### config.mk
export PLATFORM = ihp-sg13g2
export DESIGN_NAME = pc_sequencer_flat
export DESIGN_NICKNAME = d
export VERILOG_FILES = /design/src/rtl/pc_sequencer_if.sv /design/src/rtl/pc_sequencer.sv /design/src/flat_wrapper.sv
export SDC_FILE = /design/constraint.sdc
export NUM_CORES = 1
export LEC_CHECK = 0
export BUFFER_PORTS_ARGS = -buffer_cell sg13g2_buf_2
export CAP_MARGIN = 20
export CORE_MARGIN = 25
export CORE_UTILIZATION = 65
export DETAILED_ROUTE_END_ITERATION = 7
export PLACE_DENSITY_LB_ADDON = 0.1
export SKIP_CTS_REPAIR_TIMING = 1
export SLEW_MARGIN = 10
export SYNTH_ARGS = -nofsm -noshare
export SYNTH_HDL_FRONTEND = slang
export SYNTH_SLANG_ARGS = --single-unit
### constraint.sdc
create_clock -name clock -period 6.1 [get_ports clock]
set_clock_uncertainty 0.15 [all_clocks]
set_input_delay 0.61 -clock clock [delete_from_list [all_inputs] [get_ports clock]]
set_output_delay 0.61 -clock clock [all_outputs]
set_load 0.05 [all_outputs]
### src/rtl/pc_sequencer_if.sv
// Fetch-stage program-counter bus: control-side next-PC select in, and
// current PC, PC+4 and return-address stack status out.
interface pc_sequencer_if #(
  parameter int WIDTH     = 64,
  parameter int RAS_DEPTH = 8
);
  logic                         stall;
  logic [2:0]                   PS;
  logic [WIDTH-1:0]             in;
  logic [WIDTH-1:0]             PC;
  logic [WIDTH-1:0]             PC4;
  logic [WIDTH-1:0]             ras_top;
  logic [$clog2(RAS_DEPTH):0]   ras_count;
  logic                         ras_overflow;
  logic                         ras_underflow;

  modport master (
    output stall, PS, in,
    input  PC, PC4, ras_top, ras_count, ras_overflow, ras_underflow
  );

  modport slave (
    input  stall, PS, in,
    output PC, PC4, ras_top, ras_count, ras_overflow, ras_underflow
  );
endinterface

### src/rtl/pc_sequencer.sv
// Program-counter sequencer with hold/increment/jump/branch, call/return via
// a circular return-address stack, stall, and restart to a reset vector.
module pc_sequencer #(
  parameter int               WIDTH        = 64,
  parameter int               RAS_DEPTH    = 8,
  parameter logic [WIDTH-1:0] RESET_VECTOR = '0
) (
  input  logic          clock,
  input  logic          reset,
  pc_sequencer_if.slave bus
);

  localparam int PTR_W = $clog2(RAS_DEPTH);
  localparam int CNT_W = PTR_W + 1;
  localparam logic [CNT_W-1:0] CNT_FULL = CNT_W'(RAS_DEPTH);

  typedef enum logic [2:0] {
    PS_HOLD     = 3'b000,
    PS_INC      = 3'b001,
    PS_JUMP     = 3'b010,
    PS_BRANCH   = 3'b011,
    PS_CALL_ABS = 3'b100,
    PS_CALL_REL = 3'b101,
    PS_RETURN   = 3'b110,
    PS_RESTART  = 3'b111
  } ps_e;

  logic [WIDTH-1:0] pc_q, pc_d;
  logic [PTR_W-1:0] ptr_q, ptr_d;
  logic [CNT_W-1:0] cnt_q, cnt_d;
  logic             ovf_q, ovf_d;
  logic             unf_q, unf_d;
  logic [WIDTH-1:0] ras_mem_q [RAS_DEPTH];

  logic             mem_we;
  logic [PTR_W-1:0] mem_waddr;
  logic [WIDTH-1:0] mem_wdata;

  logic [WIDTH-1:0] pc4;
  logic [WIDTH-1:0] ofs;
  logic [WIDTH-1:0] rel_target;
  logic [WIDTH-1:0] top_entry;
  logic [PTR_W-1:0] ptr_inc;
  logic [PTR_W-1:0] ptr_dec;
  logic             stack_full;
  logic             stack_empty;

  assign pc4         = pc_q + WIDTH'(4);
  assign ofs         = {bus.in[WIDTH-3:0], 2'b00};
  assign rel_target  = pc4 + ofs;
  assign top_entry   = ras_mem_q[ptr_q];
  assign ptr_inc     = ptr_q + PTR_W'(1);
  assign ptr_dec     = ptr_q - PTR_W'(1);
  assign stack_full  = (cnt_q == CNT_FULL);
  assign stack_empty = (cnt_q == '0);

  always_comb begin
    pc_d      = pc_q;
    ptr_d     = ptr_q;
    cnt_d     = cnt_q;
    ovf_d     = 1'b0;
    unf_d     = 1'b0;
    mem_we    = 1'b0;
    mem_waddr = ptr_inc;
    mem_wdata = pc4;

    if (!bus.stall) begin
      unique case (ps_e'(bus.PS))
        PS_HOLD:   pc_d = pc_q;
        PS_INC:    pc_d = pc4;
        PS_JUMP:   pc_d = bus.in;
        PS_BRANCH: pc_d = rel_target;
        PS_CALL_ABS, PS_CALL_REL: begin
          pc_d   = (bus.PS == PS_CALL_ABS) ? bus.in : rel_target;
          mem_we = 1'b1;
          ptr_d  = ptr_inc;
          // A full stack wraps onto the oldest entry instead of growing.
          if (stack_full) ovf_d = 1'b1;
          else            cnt_d = cnt_q + CNT_W'(1);
        end
        PS_RETURN: begin
          if (stack_empty) begin
            pc_d  = pc4;
            unf_d = 1'b1;
          end else begin
            pc_d  = top_entry;
            ptr_d = ptr_dec;
            cnt_d = cnt_q - CNT_W'(1);
          end
        end
        PS_RESTART: begin
          pc_d  = RESET_VECTOR;
          ptr_d = '0;
          cnt_d = '0;
        end
        default: pc_d = pc_q;
      endcase
    end
  end

  always_ff @(posedge clock) begin
    if (reset) begin
      pc_q  <= RESET_VECTOR;
      ptr_q <= '0;
      cnt_q <= '0;
      ovf_q <= 1'b0;
      unf_q <= 1'b0;
    end else begin
      pc_q  <= pc_d;
      ptr_q <= ptr_d;
      cnt_q <= cnt_d;
      ovf_q <= ovf_d;
      unf_q <= unf_d;
    end
  end

  // Stack storage is deliberately not cleared by reset; count gates visibility.
  always_ff @(posedge clock) begin
    if (!reset && mem_we) ras_mem_q[mem_waddr] <= mem_wdata;
  end

  assign bus.PC            = pc_q;
  assign bus.PC4           = pc4;
  assign bus.ras_top       = stack_empty ? '0 : top_entry;
  assign bus.ras_count     = cnt_q;
  assign bus.ras_overflow  = ovf_q;
  assign bus.ras_underflow = unf_q;

endmodule

### src/flat_wrapper.sv
// flat-port wrapper written by rule: the top's interface ports become plain ports
module pc_sequencer_flat 
#(
  parameter int               WIDTH        = 64,
  parameter int               RAS_DEPTH    = 8,
  parameter logic [WIDTH-1:0] RESET_VECTOR = '0
)
  (clock, reset, bus_stall, bus_PS, bus_in, bus_PC, bus_PC4, bus_ras_top, bus_ras_count, bus_ras_overflow, bus_ras_underflow);
  pc_sequencer_if #(.WIDTH(WIDTH), .RAS_DEPTH(RAS_DEPTH)) bus_i ();
  input  logic clock;
  input  logic reset;
  input wire logic [$bits(bus_i.stall)-1:0] bus_stall;
  input wire logic [$bits(bus_i.PS)-1:0] bus_PS;
  input wire logic [$bits(bus_i.in)-1:0] bus_in;
  output wire logic [$bits(bus_i.PC)-1:0] bus_PC;
  output wire logic [$bits(bus_i.PC4)-1:0] bus_PC4;
  output wire logic [$bits(bus_i.ras_top)-1:0] bus_ras_top;
  output wire logic [$bits(bus_i.ras_count)-1:0] bus_ras_count;
  output wire logic [$bits(bus_i.ras_overflow)-1:0] bus_ras_overflow;
  output wire logic [$bits(bus_i.ras_underflow)-1:0] bus_ras_underflow;
  assign bus_i.stall = bus_stall;
  assign bus_i.PS = bus_PS;
  assign bus_i.in = bus_in;
  assign bus_PC = bus_i.PC;
  assign bus_PC4 = bus_i.PC4;
  assign bus_ras_top = bus_i.ras_top;
  assign bus_ras_count = bus_i.ras_count;
  assign bus_ras_overflow = bus_i.ras_overflow;
  assign bus_ras_underflow = bus_i.ras_underflow;
  pc_sequencer #(.WIDTH(WIDTH), .RAS_DEPTH(RAS_DEPTH), .RESET_VECTOR(RESET_VECTOR)) u_core (.clock(clock), .reset(reset), .bus(bus_i));
endmodule
* Word level (Yosys, flattened, before mapping)
Memory sizes are Yosys's and may differ from the RTL's. A register that Yosys moved wholly into a read port is not among the register bits.
Index checks and enable logic that the tools add are counted.
** Operators by class
- Add/sub/neg operators :: 6
- Equality and inequality tests :: 10
- Multiplexer cells :: 17
- Bitwise logic cells :: 4
- Reduce and logical (&&, ||, !) cells :: 11
** Operators by type and width (count)
- 64-bit one-hot mux with 6 select lines :: 1
- 64-bit two-way mux :: 3
- 64-bit by 3-bit adder with 64-bit output, second input constant :: 1
- 64-bit adder :: 1
- 3-bit equality test, second input constant :: 4
- 4-bit one-hot mux with 3 select lines :: 1
- 3-bit two-way mux :: 3
- 3-bit one-hot mux with 3 select lines :: 1
- 4-bit two-way mux :: 2
- 3-bit by 2-bit equality test with 1-bit output, second input constant :: 2
- 1-bit two-way mux :: 6
- 3-bit OR reduction :: 2
- 4-bit by 1-bit adder with 4-bit output, second input constant :: 1
- 4-bit equality test, second input constant :: 1
- 4-bit zero test :: 1
- 2-bit inequality test, second input constant :: 2
- 1-bit inverter :: 4
- 4-bit AND reduction :: 1
- 4-bit by 1-bit subtractor with 4-bit output, second input constant :: 1
- 3-bit by 1-bit adder with 3-bit output, second input constant :: 1
- 3-bit by 1-bit equality test with 1-bit output, second input constant :: 1
- 3-bit zero test :: 1
- 3-bit AND reduction :: 1
- 3-bit nonzero test :: 1
- other kinds (5) :: 5
** Word-level totals
- Register bits :: 73
- RAM bits :: 512
- Input bits :: 70
- Memories :: 1
** Memories
- u_core.ras_mem_q :: depth 8, width 64, read ports 1, clocked after memory_dff 1, write ports 1, line pc_sequencer.sv:33 : logic [WIDTH-1:0] ras_mem_q [RAS_DEPTH];

* Longest topological paths before layout
Gate-level depths: netlist (run 1).
- Depth in word-level cells :: 7
- Mapped depth :: 31
- Mapped depth without buffers :: 24

* Worst setup path before layout (run 1)
Ideal clock, no wire load.
- Path kind :: reg-to-reg
- Start :: register u_core.pc_q[5], in the netlist u_core.bus.PC[5]
- End :: register u_core.pc_q[63], in the netlist u_core.bus.PC[63]
- Arrival :: 3.749 ns
- Setup slack :: 2.066 ns
- Cell stages (with the launch flop) :: 30
- Path buffers :: 6
- Clock period less this slack :: 4.034 ns
- Cell sequence :: dfrbpq_1 -> buf_4 -> and4_1 -> buf_8 -> and4_1 -> buf_2 -> and4_1 -> buf_2 -> nand4_1 -> nor3_2 -> and2_1 -> and2_1 -> buf_2 -> nand3_1 -> nor2_2 -> nand3_1 -> nor2_1 -> nand2_1 -> xor2_1 -> buf_2 -> inv_1 -> and2_1 -> or3_1 -> a21o_1 -> a21o_1 -> a21o_2 -> and3_2 -> or2_1 -> a221oi_1 -> a221oi_1
** Between the ends
- Longest elaborated chain between the ends :: 4
- Elaborated cells on any way between the ends :: 5
** RTL lines
- from (decl) :: line pc_sequencer.sv:28 : logic [WIDTH-1:0] pc_q, pc_d;
- from (signal assigned) :: line pc_sequencer.sv:109 : pc_q <= pc_d;
- 64-bit by 3-bit adder with 64-bit output * :: line pc_sequencer.sv:48 : assign pc4 = pc_q + WIDTH'(4);
- net bus_PC4[60] :: line flat_wrapper.sv:16 : output wire logic [$bits(bus_i.PC4)-1:0] bus_PC4;
- 64-bit adder * :: line pc_sequencer.sv:50 : assign rel_target = pc4 + ofs;
- 64-bit two-way mux :: line pc_sequencer.sv:74 : pc_d = (bus.PS == PS_CALL_ABS) ? bus.in : rel_target;
- 64-bit one-hot mux with 6 select lines * :: line pc_sequencer.sv:68 : unique case (ps_e'(bus.PS))
Mark *: on every way through the listed nets, which the timed path passes. The rest lies on a longest branch.
A chain may end at the register's enable or synchronous reset.

* Final worst setup path (run 1)
- Start :: register u_core.pc_q[18], in the netlist u_core.bus.PC[18]
- End :: register u_core.pc_q[63], in the netlist u_core.bus.PC[63]
** Between the ends
- Longest elaborated chain between the ends :: 4
- Elaborated cells on any way between the ends :: 5
** RTL lines (line)
- 64-bit by 3-bit adder with 64-bit output * :: pc_sequencer.sv:48
- 64-bit adder :: pc_sequencer.sv:50
- 64-bit two-way mux :: pc_sequencer.sv:74
- 64-bit one-hot mux with 6 select lines * :: pc_sequencer.sv:68
Mark *: on every way between the ends. The rest lies on a longest branch, timed or not.

==> results of run 1 <==
==> worst paths after layout <==
kind,startpoint,end,slack (ns),cells after the start
worst max register to register,u_core.bus.PC[18],u_core.bus.PC[63],1.06,26
worst min-delay path,u_core.ras_mem_q[5][25],u_core.ras_mem_q[5][25],0.13,2
worst min register to register,u_core.ras_mem_q[5][25],u_core.ras_mem_q[5][25],0.13,2
worst max-delay path,u_core.bus.PC[18],u_core.bus.PC[63],1.06,26
==> registers in the layout, indices dropped and copies added (netlist names), named ones only <==
signal / flops
u_core.bus.PC: 64
u_core.ras_mem_q: 512
u_core.bus.ras_overflow: 1
u_core.bus.ras_count: 4
u_core.ptr_q: 3
u_core.bus.ras_underflow: 1
==> cell type report <==
class	count	area, µm²
clock inverter	1	10.9
inverter	147	809
sequential	588	28800
timing repair buffer	730	5780
clock buffer	97	4400
tie	588	4270
fill	4153	22500
multi-input combinational	2834	30500
==> stage by stage <==
step	hold slack [ns]	total power, W	utilization	cells
finish	0.131	0.0108	0.768	4985
global route	0.144	0.0110	0.768	4985
CTS	0.132	0.0107	0.768	4985
detailed placement	0.125	0.00725	0.723	4887
global placement	0.120	0.00721	0.723	4887
floorplan	0.112	0.00688	-	4649
==> routing by layer <==
| layer | up-vias | track usage |
|---|---|---|
| Metal1 | 16000 | - |
| Metal2 | 15100 | 0.340 |
| Metal3 | 1511 | 0.252 |
| Metal4 | 54 | 0.00691 |
| Metal5 | - | 0 |
==> power breakdown <==
| group | switching [W] | internal (W) | total, W |
|---|---|---|---|
| clock network | 0.00118 | 0.00231 | 0.00349 |
| logic | 0.000867 | 0.000499 | 0.00137 |
| registers | 0.000159 | 0.00574 | 0.00590 |
==> worst max-delay path: stages (launching register included) <==
cell and delay (ns):
dfrbpq_1 0.29, buf_1 0.18, nand4_1 0.14, buf_1 0.21
nor2_2 0.20, buf_1 0.21, nand4_1 0.34, nor4_1 0.28
xnor2_1 0.40, xor2_1 0.16, nor4_2 0.20, nand3b_1 0.20
nand3_1 0.08, a21oi_1 0.07, a21o_1 0.11, a221oi_1 0.20
a21oi_1 0.13, o21ai_1 0.24, a21oi_1 0.12, o21ai_1 0.14
a21o_1 0.16, a21o_1 0.11, a21o_2 0.11, and3_2 0.15
or2_1 0.08, a221oi_1 0.06, a221oi_1 0.15
==> synth_stat cells <==
library cell | instances | area, µm²
dfrbpq_1 | 588 | 28800
a21oi_1 | 469 | 4250
nand2_1 | 467 | 3390
o21ai_1 | 454 | 4120
nor2_1 | 409 | 2970
buf_1 | 401 | 2910
inv_1 | 144 | 784
mux4_1 | 129 | 4920
xnor2_1 | 124 | 1800
a221oi_1 | 116 | 1680
nand2b_1 | 99 | 898
nor3_1 | 71 | 644
nand3_1 | 62 | 562
a22oi_1 | 60 | 651
a21o_1 | 57 | 724
nand4_1 | 53 | 577
buf_2 | 51 | 463
and2_1 | 40 | 363
xor2_1 | 36 | 523
buf_4 | 30 | 435
or2_1 | 26 | 236
mux2_1 | 25 | 454
and4_1 | 24 | 348
nor4_1 | 22 | 240
nor2b_1 | 17 | 154
and3_1 | 15 | 191
nand3b_1 | 13 | 165
or4_1 | 12 | 174
buf_8 | 10 | 236
or3_1 | 10 | 127
nor2_2 | 7 | 76.2
nor4_2 | 7 | 152
a21oi_2 | 5 | 72.6
nor3_2 | 3 | 49.0
inv_2 | 2 | 14.5
a21o_2 | 1 | 14.5
and3_2 | 1 | 12.7
inv_4 | 1 | 10.9
tiehi | 1 | 7.26
==> cell families (layout without fill, tap and decap cells) <==
| kind of cell | after synthesis | count (layout) | share of synthesized area |
|---|---|---|---|
| AO/OA/AOI/OAI | 1162 | 1162 | 0.179 |
| multiplexers | 154 | 154 | 0.0836 |
| buffers and inverters | 639 | 975 | 0.0756 |
| XOR/XNOR | 160 | 160 | 0.0362 |
| AND/OR/NAND/NOR | 1358 | 1358 | 0.176 |
| other | 1 | 588 | 0.000113 |
| flip-flops | 588 | 588 | 0.449 |
==> out/metrics.yaml, run 1 <==
status: "finished, violations left"
violations: "fanout limit"
die_height_um: 364
path_clk_slew_ns: 0.03
area_growth_pct: 16.2
report.final.setup_viol: 0
metal4_length_um: 9920
endpoint_kind: "register"
cts_tree: "done"
synth_cell_types: 39
vias_per_cell: 6.54
nets: 5050
clock-sinks: 588
taps: 0
synth.ff_latch_count: 588
num_antenna_cells: 0
grt_max_degree: 17
placementRows: 82
layout_common_cells: "dfrbpq_1 (588), tiehi (588), a21oi_1 (469)"
cts.path.max_buffers: 3
drive_gt1_frac: 0.0788
yosysSeqAreaShare: 0.449
root_buffer: "buf_16"
p_leak_nw: 1860
cp.arrival_ns: 5.08
report.final.slew_viol_count: 0
grt_pass1_vias: 31400
drv_fanout: 1
drt_iter0_drc: 2488
place_area_um2: 70200
tns_ns: 0
period_needed_ns: 5.04
crit_type: "register to register"
final.period_utilization: 0.826
rsz0062_at_grt: "false"
final_area_um2: 74600
syn_inst: 4062
power_density_nw_per_um2: 144
fin_ws_ns: 1.06
wl_per_cell_um: 31.3
core_um2: 97200
via_count: 32600
drc: 0
dieArea_um2: 133000
hold_viol_final: 0
detail_route.first_pass.iterations: 5
vdd_drop_max_v: 0.00253
clock_latency_ns: 0.33
track_usage: 0.147
wl_um: 156000
floorplan.io_pins: 268
required_ns: 6.14
synth_area_um2: 64200
maxCapViolCount: 0
relSlewSlack: 0.775
grt_overflow: 0
dr_wl_metal3_um: 73800
worstPathMaxFanout: 8
start_util: 0.661
h-tree-depth: 4
syn_area_per_cell_um2: 15.8
worst_setup_path_start_kind: "register"
dp_hpwl_um: 122000
cts_made_buffers: 91
antenna_left: 0
grt_pass1_wl_um: 231000
clock.fmax_mhz: 198
wl_metal2_um: 71800
post-place-ws_ns: 1.26
gp_congestion: 0.597
tightest_slew_ns: 0.564
numPortBuffers: 267
min_path_type: "register to register"
highest_layer: "Metal5"
yosys_warnings: 1
dieWidth_um: 364
grt_antenna_before_repair: 0
(Power assumes the default switching activity.)
==> run 2: changes to the inputs <==
Settings changed: CORE_UTILIZATION 65 to 55.
Clock period 6.1 ns to 4 ns, I/O delays scaled along.
==> run 2 against run 1 <==
The run ends with fanout limit, setup timing unresolved. Routed wire length is 3.1% higher. Sequential cell count stayed put. Final area is 3.0% higher. Sequential share of layout area is 1.1 points lower. Critical path type unchanged. Critical endpoint unchanged.
==> out/metrics.yaml, run 2 (same netlist as run 1, synthesis figures left out) <==
status: "finished, violations left"
violations: "fanout limit, setup timing"
report.final.slew_viol_count: 0
seq_area_um2: 28800
worstPathMaxFanout: 5
total_power_w: 0.0165
cts_tree: "done"
worst_setup_path_start_kind: "register"
core_um2: 116000
antenna_left: 0
wl_per_cell_um: 30.7
final_area_um2: 76900
gp_congestion: 0.566
final.period_utilization: 1.01
num_antenna_cells: 0
layout_commonest_cell: "buf_1"
die_height_um: 392
dpl.cell_count: 5099
dieArea_um2: 153000
relSlewSlack: 0.730
grt_pass1_wl_um: 238000
drv_fanout: 1
cts_made_buffers: 91
cp.arrival_ns: 4.09
layout_common_cells: "buf_1 (652), tiehi (588), dfrbpq_1 (583)"
report.final.setup_viol: 2
start_util: 0.554
clock_latency_ns: 0.35
period_needed_ns: 4.04
regMostFlops: "u_core.ras_mem_q"
placementRows: 90
rsz0062_at_grt: "true"
vdd_drop_max_v: 0.00411
p_leak_nw: 2860
grt_overflow: 0
grt_antenna_before_repair: 0
drive_gt1_frac: 0.0918
endpoint_kind: "register"
drc: 0
required_ns: 4.05
taps: 0
path_clk_slew_ns: 0.03
numPortBuffers: 267
area_growth_pct: 19.7
detail_route.first_pass.iterations: 5
root_buffer: "buf_16"
power_density_nw_per_um2: 215
multi_input_area_um2: 30700
dieWidth_um: 392
cts.path.max_buffers: 3
clock-sinks: 588
nets: 5294
maxCapViolCount: 0
final_util: 0.663
hold_slack_ns: 0.0819
clock.fmax_mhz: 247
crit_type: "register to register"
place_area_um2: 71900
via_count: 32700
floorplan.io_pins: 268
grt_max_degree: 17
hold_viol_final: 0
grt_pass1_vias: 32300
fillers: 5823
wl_um: 161000
vias_per_cell: 6.26
track_usage: 0.133
fin_ws_ns: -0.0410
h-tree-depth: 4
largest_reg_flops: 512
tightest_slew_ns: 0.676
final_cells: 5229
drt_iter0_drc: 2418
min_path_type: "input port to register"
dp_hpwl_um: 130000
## run 2: cell types whose count changed in the layout (fill, tap and decap cells not counted), moves of 5 or more
| cell | previous run | this run |
|---|---|---|
| buf_1 | 462 | 652 |
| buf_2 | 268 | 300 |
| buf_4 | 0 | 13 |
| buf_8 | 0 | 8 |
| dfrbpq_1 | 588 | 583 |
| dfrbpq_2 | 0 | 5 |
| inv_1 | 144 | 139 |
| inv_2 | 2 | 7 |
| nor4_1 | 22 | 17 |
| nor4_2 | 7 | 12 |
## run 2: metrics by stage
stage | worst slack (ns) | setup TNS, ns
after floorplan | 0.000580 | 0
after global placement | -0.124 | -0.173
after detailed placement | -0.212 | -0.467
after CTS | -0.198 | -0.434
after global routing | -0.286 | -1.37
final | -0.0410 | -0.0809
## run 2: worst paths after layout
path,from,to,slack (ns),cells past startpoint
setup / recovery,u_core.bus.PC[3],u_core.bus.PC[63],-0.04,27
setup reg to reg,u_core.bus.PC[3],u_core.bus.PC[63],-0.04,27
hold / removal,bus_stall,u_core.bus.ras_underflow,0.08,2
hold reg to reg,u_core.ras_mem_q[5][42],u_core.ras_mem_q[5][42],0.13,2
## run 2: metal layers
layer   track usage  vias to the layer above  wire (µm)
Metal1            -                    16400          -
Metal2        0.301                    15100      75500
Metal3        0.231                     1138      76500
Metal4      0.00436                       43       8090
Metal5     0.000928                        -        643
## run 2: worst max-delay path, stage by stage, from the launching register on
cell	delay, ns
dfrbpq_2	0.19
and4_2	0.26
buf_8	0.11
buf_1	0.09
nand3_1	0.11
a21oi_1	0.11
or4_1	0.12
a221oi_1	0.05
buf_2	0.12
o21ai_1	0.12
nand3_1	0.14
a221oi_1	0.27
o21ai_1	0.16
nand3_1	0.09
buf_4	0.12
a21oi_2	0.09
a221oi_1	0.21
a21oi_1	0.11
o21ai_1	0.20
nand4_1	0.17
a21o_1	0.17
a21oi_1	0.09
a21o_1	0.12
a21o_2	0.12
and3_2	0.14
or2_1	0.08
a221oi_1	0.06
a221oi_1	0.16
## run 2: layout make-up
class                      instances  area share
inverter                         147      0.0106
sequential                       588       0.375
tie                              588      0.0555
clock inverter                     1    0.000142
timing repair buffer             974       0.102
clock buffer                      97      0.0572
multi-input combinational       2834       0.399
## run 2: where the power goes
part / switching (W) / internal (W)
clock network: 0.00184 / 0.00352
registers: 0.000220 / 0.00876
logic: 0.00134 / 0.000807
==> run 3: changes to the inputs <==
Settings changed: CORE_UTILIZATION 55 to 45, TNS_END_PERCENT from default to 50.
==> run 3 against run 2 <==
The run still ends with fanout limit, setup timing unresolved. Register-to-register slack worse by 0.05 ns. Setup slack got worse by 0.052 ns. Die area increased by 19%. Routed wire length grew 4.1%. Final area grew 0.59%. Power grew 0.18%. Global-route usage decreased by 1.8 points. First-iteration DRC count fell by 17%. Sequential cell count stayed put. Sequential share of layout area decreased by 0.23 points. Clock power hardly changed. Via count decreased by 0.95%. Critical path type unchanged. Largest power group unchanged. Highest routed layer unchanged.
==> out/metrics.yaml, run 3 (same netlist as run 1, synthesis figures left out) <==
status: "finished, violations left"
violations: "fanout limit, setup timing"
worstPathMaxFanout: 6
reg2reg_slack_ns: -0.09
wl_per_cell_um: 31.7
clock_latency_ns: 0.35
power_density_nw_per_um2: 214
dpl.cell_count: 5125
grt.busiest_layer: "Metal2"
grt_max_degree: 17
nets: 5336
via_count: 32400
start_util: 0.455
final.period_utilization: 1.02
numPortBuffers: 267
worst_setup_path_start_kind: "register"
num_antenna_cells: 0
cp.arrival_ns: 4.16
path_clk_slew_ns: 0.03
core_um2: 141000
report.final.setup_viol: 3
final_cells: 5271
floorplan.io_pins: 268
taps: 0
r2r-end: "u_core.bus.PC[60]"
drive_gt1_frac: 0.0962
p_leak_nw: 4380
cts.path.max_buffers: 3
cts_made_buffers: 91
root_buffer: "buf_16"
die_height_um: 428
use_metal3: 0.202
endpoint_kind: "register"
grt_overflow: 0
vias_per_cell: 6.15
drv_fanout: 1
h-tree-depth: 4
rr_startpoint: "u_core.bus.PC[22]"
area_growth_pct: 20.4
cts_tree: "done"
fin_ws_ns: -0.0933
largest_reg_flops: 512
post-place-ws_ns: -0.336
crit_start: "u_core.bus.PC[22]"
period_needed_ns: 4.09
gp_congestion: 0.542
clock-sinks: 588
drt_iter0_drc: 2002
metal4_usage: 0.00173
detail_route.first_pass.iterations: 5
required_ns: 4.07
vdd_drop_max_v: 0.00359
wl_um: 167000
layout_common_cells: "buf_1 (670), tiehi (588), dfrbpq_1 (586)"
tightest_slew_ns: 0.960
metal2_usage: 0.260
crit_path_end: "u_core.bus.PC[60]"
max_stage_delay_ns: 0.35
regMostFlops: "u_core.ras_mem_q"
drc: 0
placementRows: 99
report.final.slew_viol_count: 0
cp_common_cell: "o21ai_1"
antenna_left: 0
slowest_stage: "nor4_1"
grt_pass1_wl_um: 243000
crit_type: "register to register"
dieArea_um2: 183000
dieWidth_um: 428
min_path_type: "input port to register"
relSlewSlack: 0.617
dp_hpwl_um: 136000
rsz0062_at_grt: "true"
layout_commonest_cell: "buf_1"
rr_worst_depth: 25
track_usage: 0.115
clock.fmax_mhz: 244
maxCapViolCount: 0
hold_viol_final: 0
grt_pass1_vias: 32200
grt_antenna_before_repair: 0
-- run 3: cell count changes in the layout (fill, tap and decap cells not counted), moves of 3 or more --
cell	delta
buf_1	+18
buf_2	+16
buf_8	+4
buf_4	+3
dfrbpq_1	+3
dfrbpq_2	-3
-- run 3: worst max-delay path: cells and delay by family, from the launching register on --
kind	cells	cell delay, ns
buffers and inverters	2	0.33
XOR/XNOR	1	0.14
AND/OR/NAND/NOR	8	1.36
AO/OA/AOI/OAI	14	1.75
flip-flops	1	0.24
-- run 3: stage by stage --
step	TNS [ns]	hold slack (ns)	power [W]	utilization	cell area (µm²)
finish	-0.212	0.111	0.0165	0.548	77300
global route	-1.84	0.0139	0.0170	0.548	77300
CTS	-1.05	-0.0108	0.0165	0.543	76600
detailed placement	-1.30	0.126	0.0112	0.511	72200
global placement	-1.19	0.121	0.0111	0.511	72200
floorplan	-0.0337	0.112	0.0105	-	68500
-- run 3: worst min path at each step --
stage / start / end / slack [ns] / depth (start not counted)
6_report: reset / u_core.bus.PC[55] / 0.11 / 2
5_1_grt: reset / u_core.bus.PC[55] / 0.01 / 2
4_1_cts: bus_stall / u_core.bus.ras_underflow / -0.01 / 2
3_5_place_dp: u_core.ras_mem_q[0][43] / u_core.ras_mem_q[0][43] / 0.13 / 2
3_3_place_gp: u_core.ras_mem_q[6][37] / u_core.ras_mem_q[6][37] / 0.12 / 2
2_1_floorplan: u_core.ras_mem_q[6][10] / u_core.ras_mem_q[6][10] / 0.11 / 2
-- run 3: metal layers --
metal,part of all wire,wire length (µm),vias up
Metal1,-,-,16500
Metal2,0.48,80200,15100
Metal3,0.48,80500,790
Metal4,0.037,6140,22
Metal5,0.0022,365,-
-- run 3: report_power, final --
| part | internal, W | total (W) | switching [W] |
|---|---|---|---|
| clock network | 0.00352 | 0.00538 | 0.00186 |
| logic | 0.000814 | 0.00216 | 0.00135 |
| registers | 0.00876 | 0.00898 | 0.000219 |
-- run 3: area by class of cell --
| class | count | area [µm²] |
|---|---|---|
| repair buffers | 1016 | 8310 |
| clock buffers | 97 | 4400 |
| clock inverters | 1 | 10.9 |
| flip-flops and latches | 588 | 28800 |
| multi-input cells | 2834 | 30700 |
| fillers | 7954 | 63900 |
| tie cells | 588 | 4270 |
| inverters | 147 | 816 |
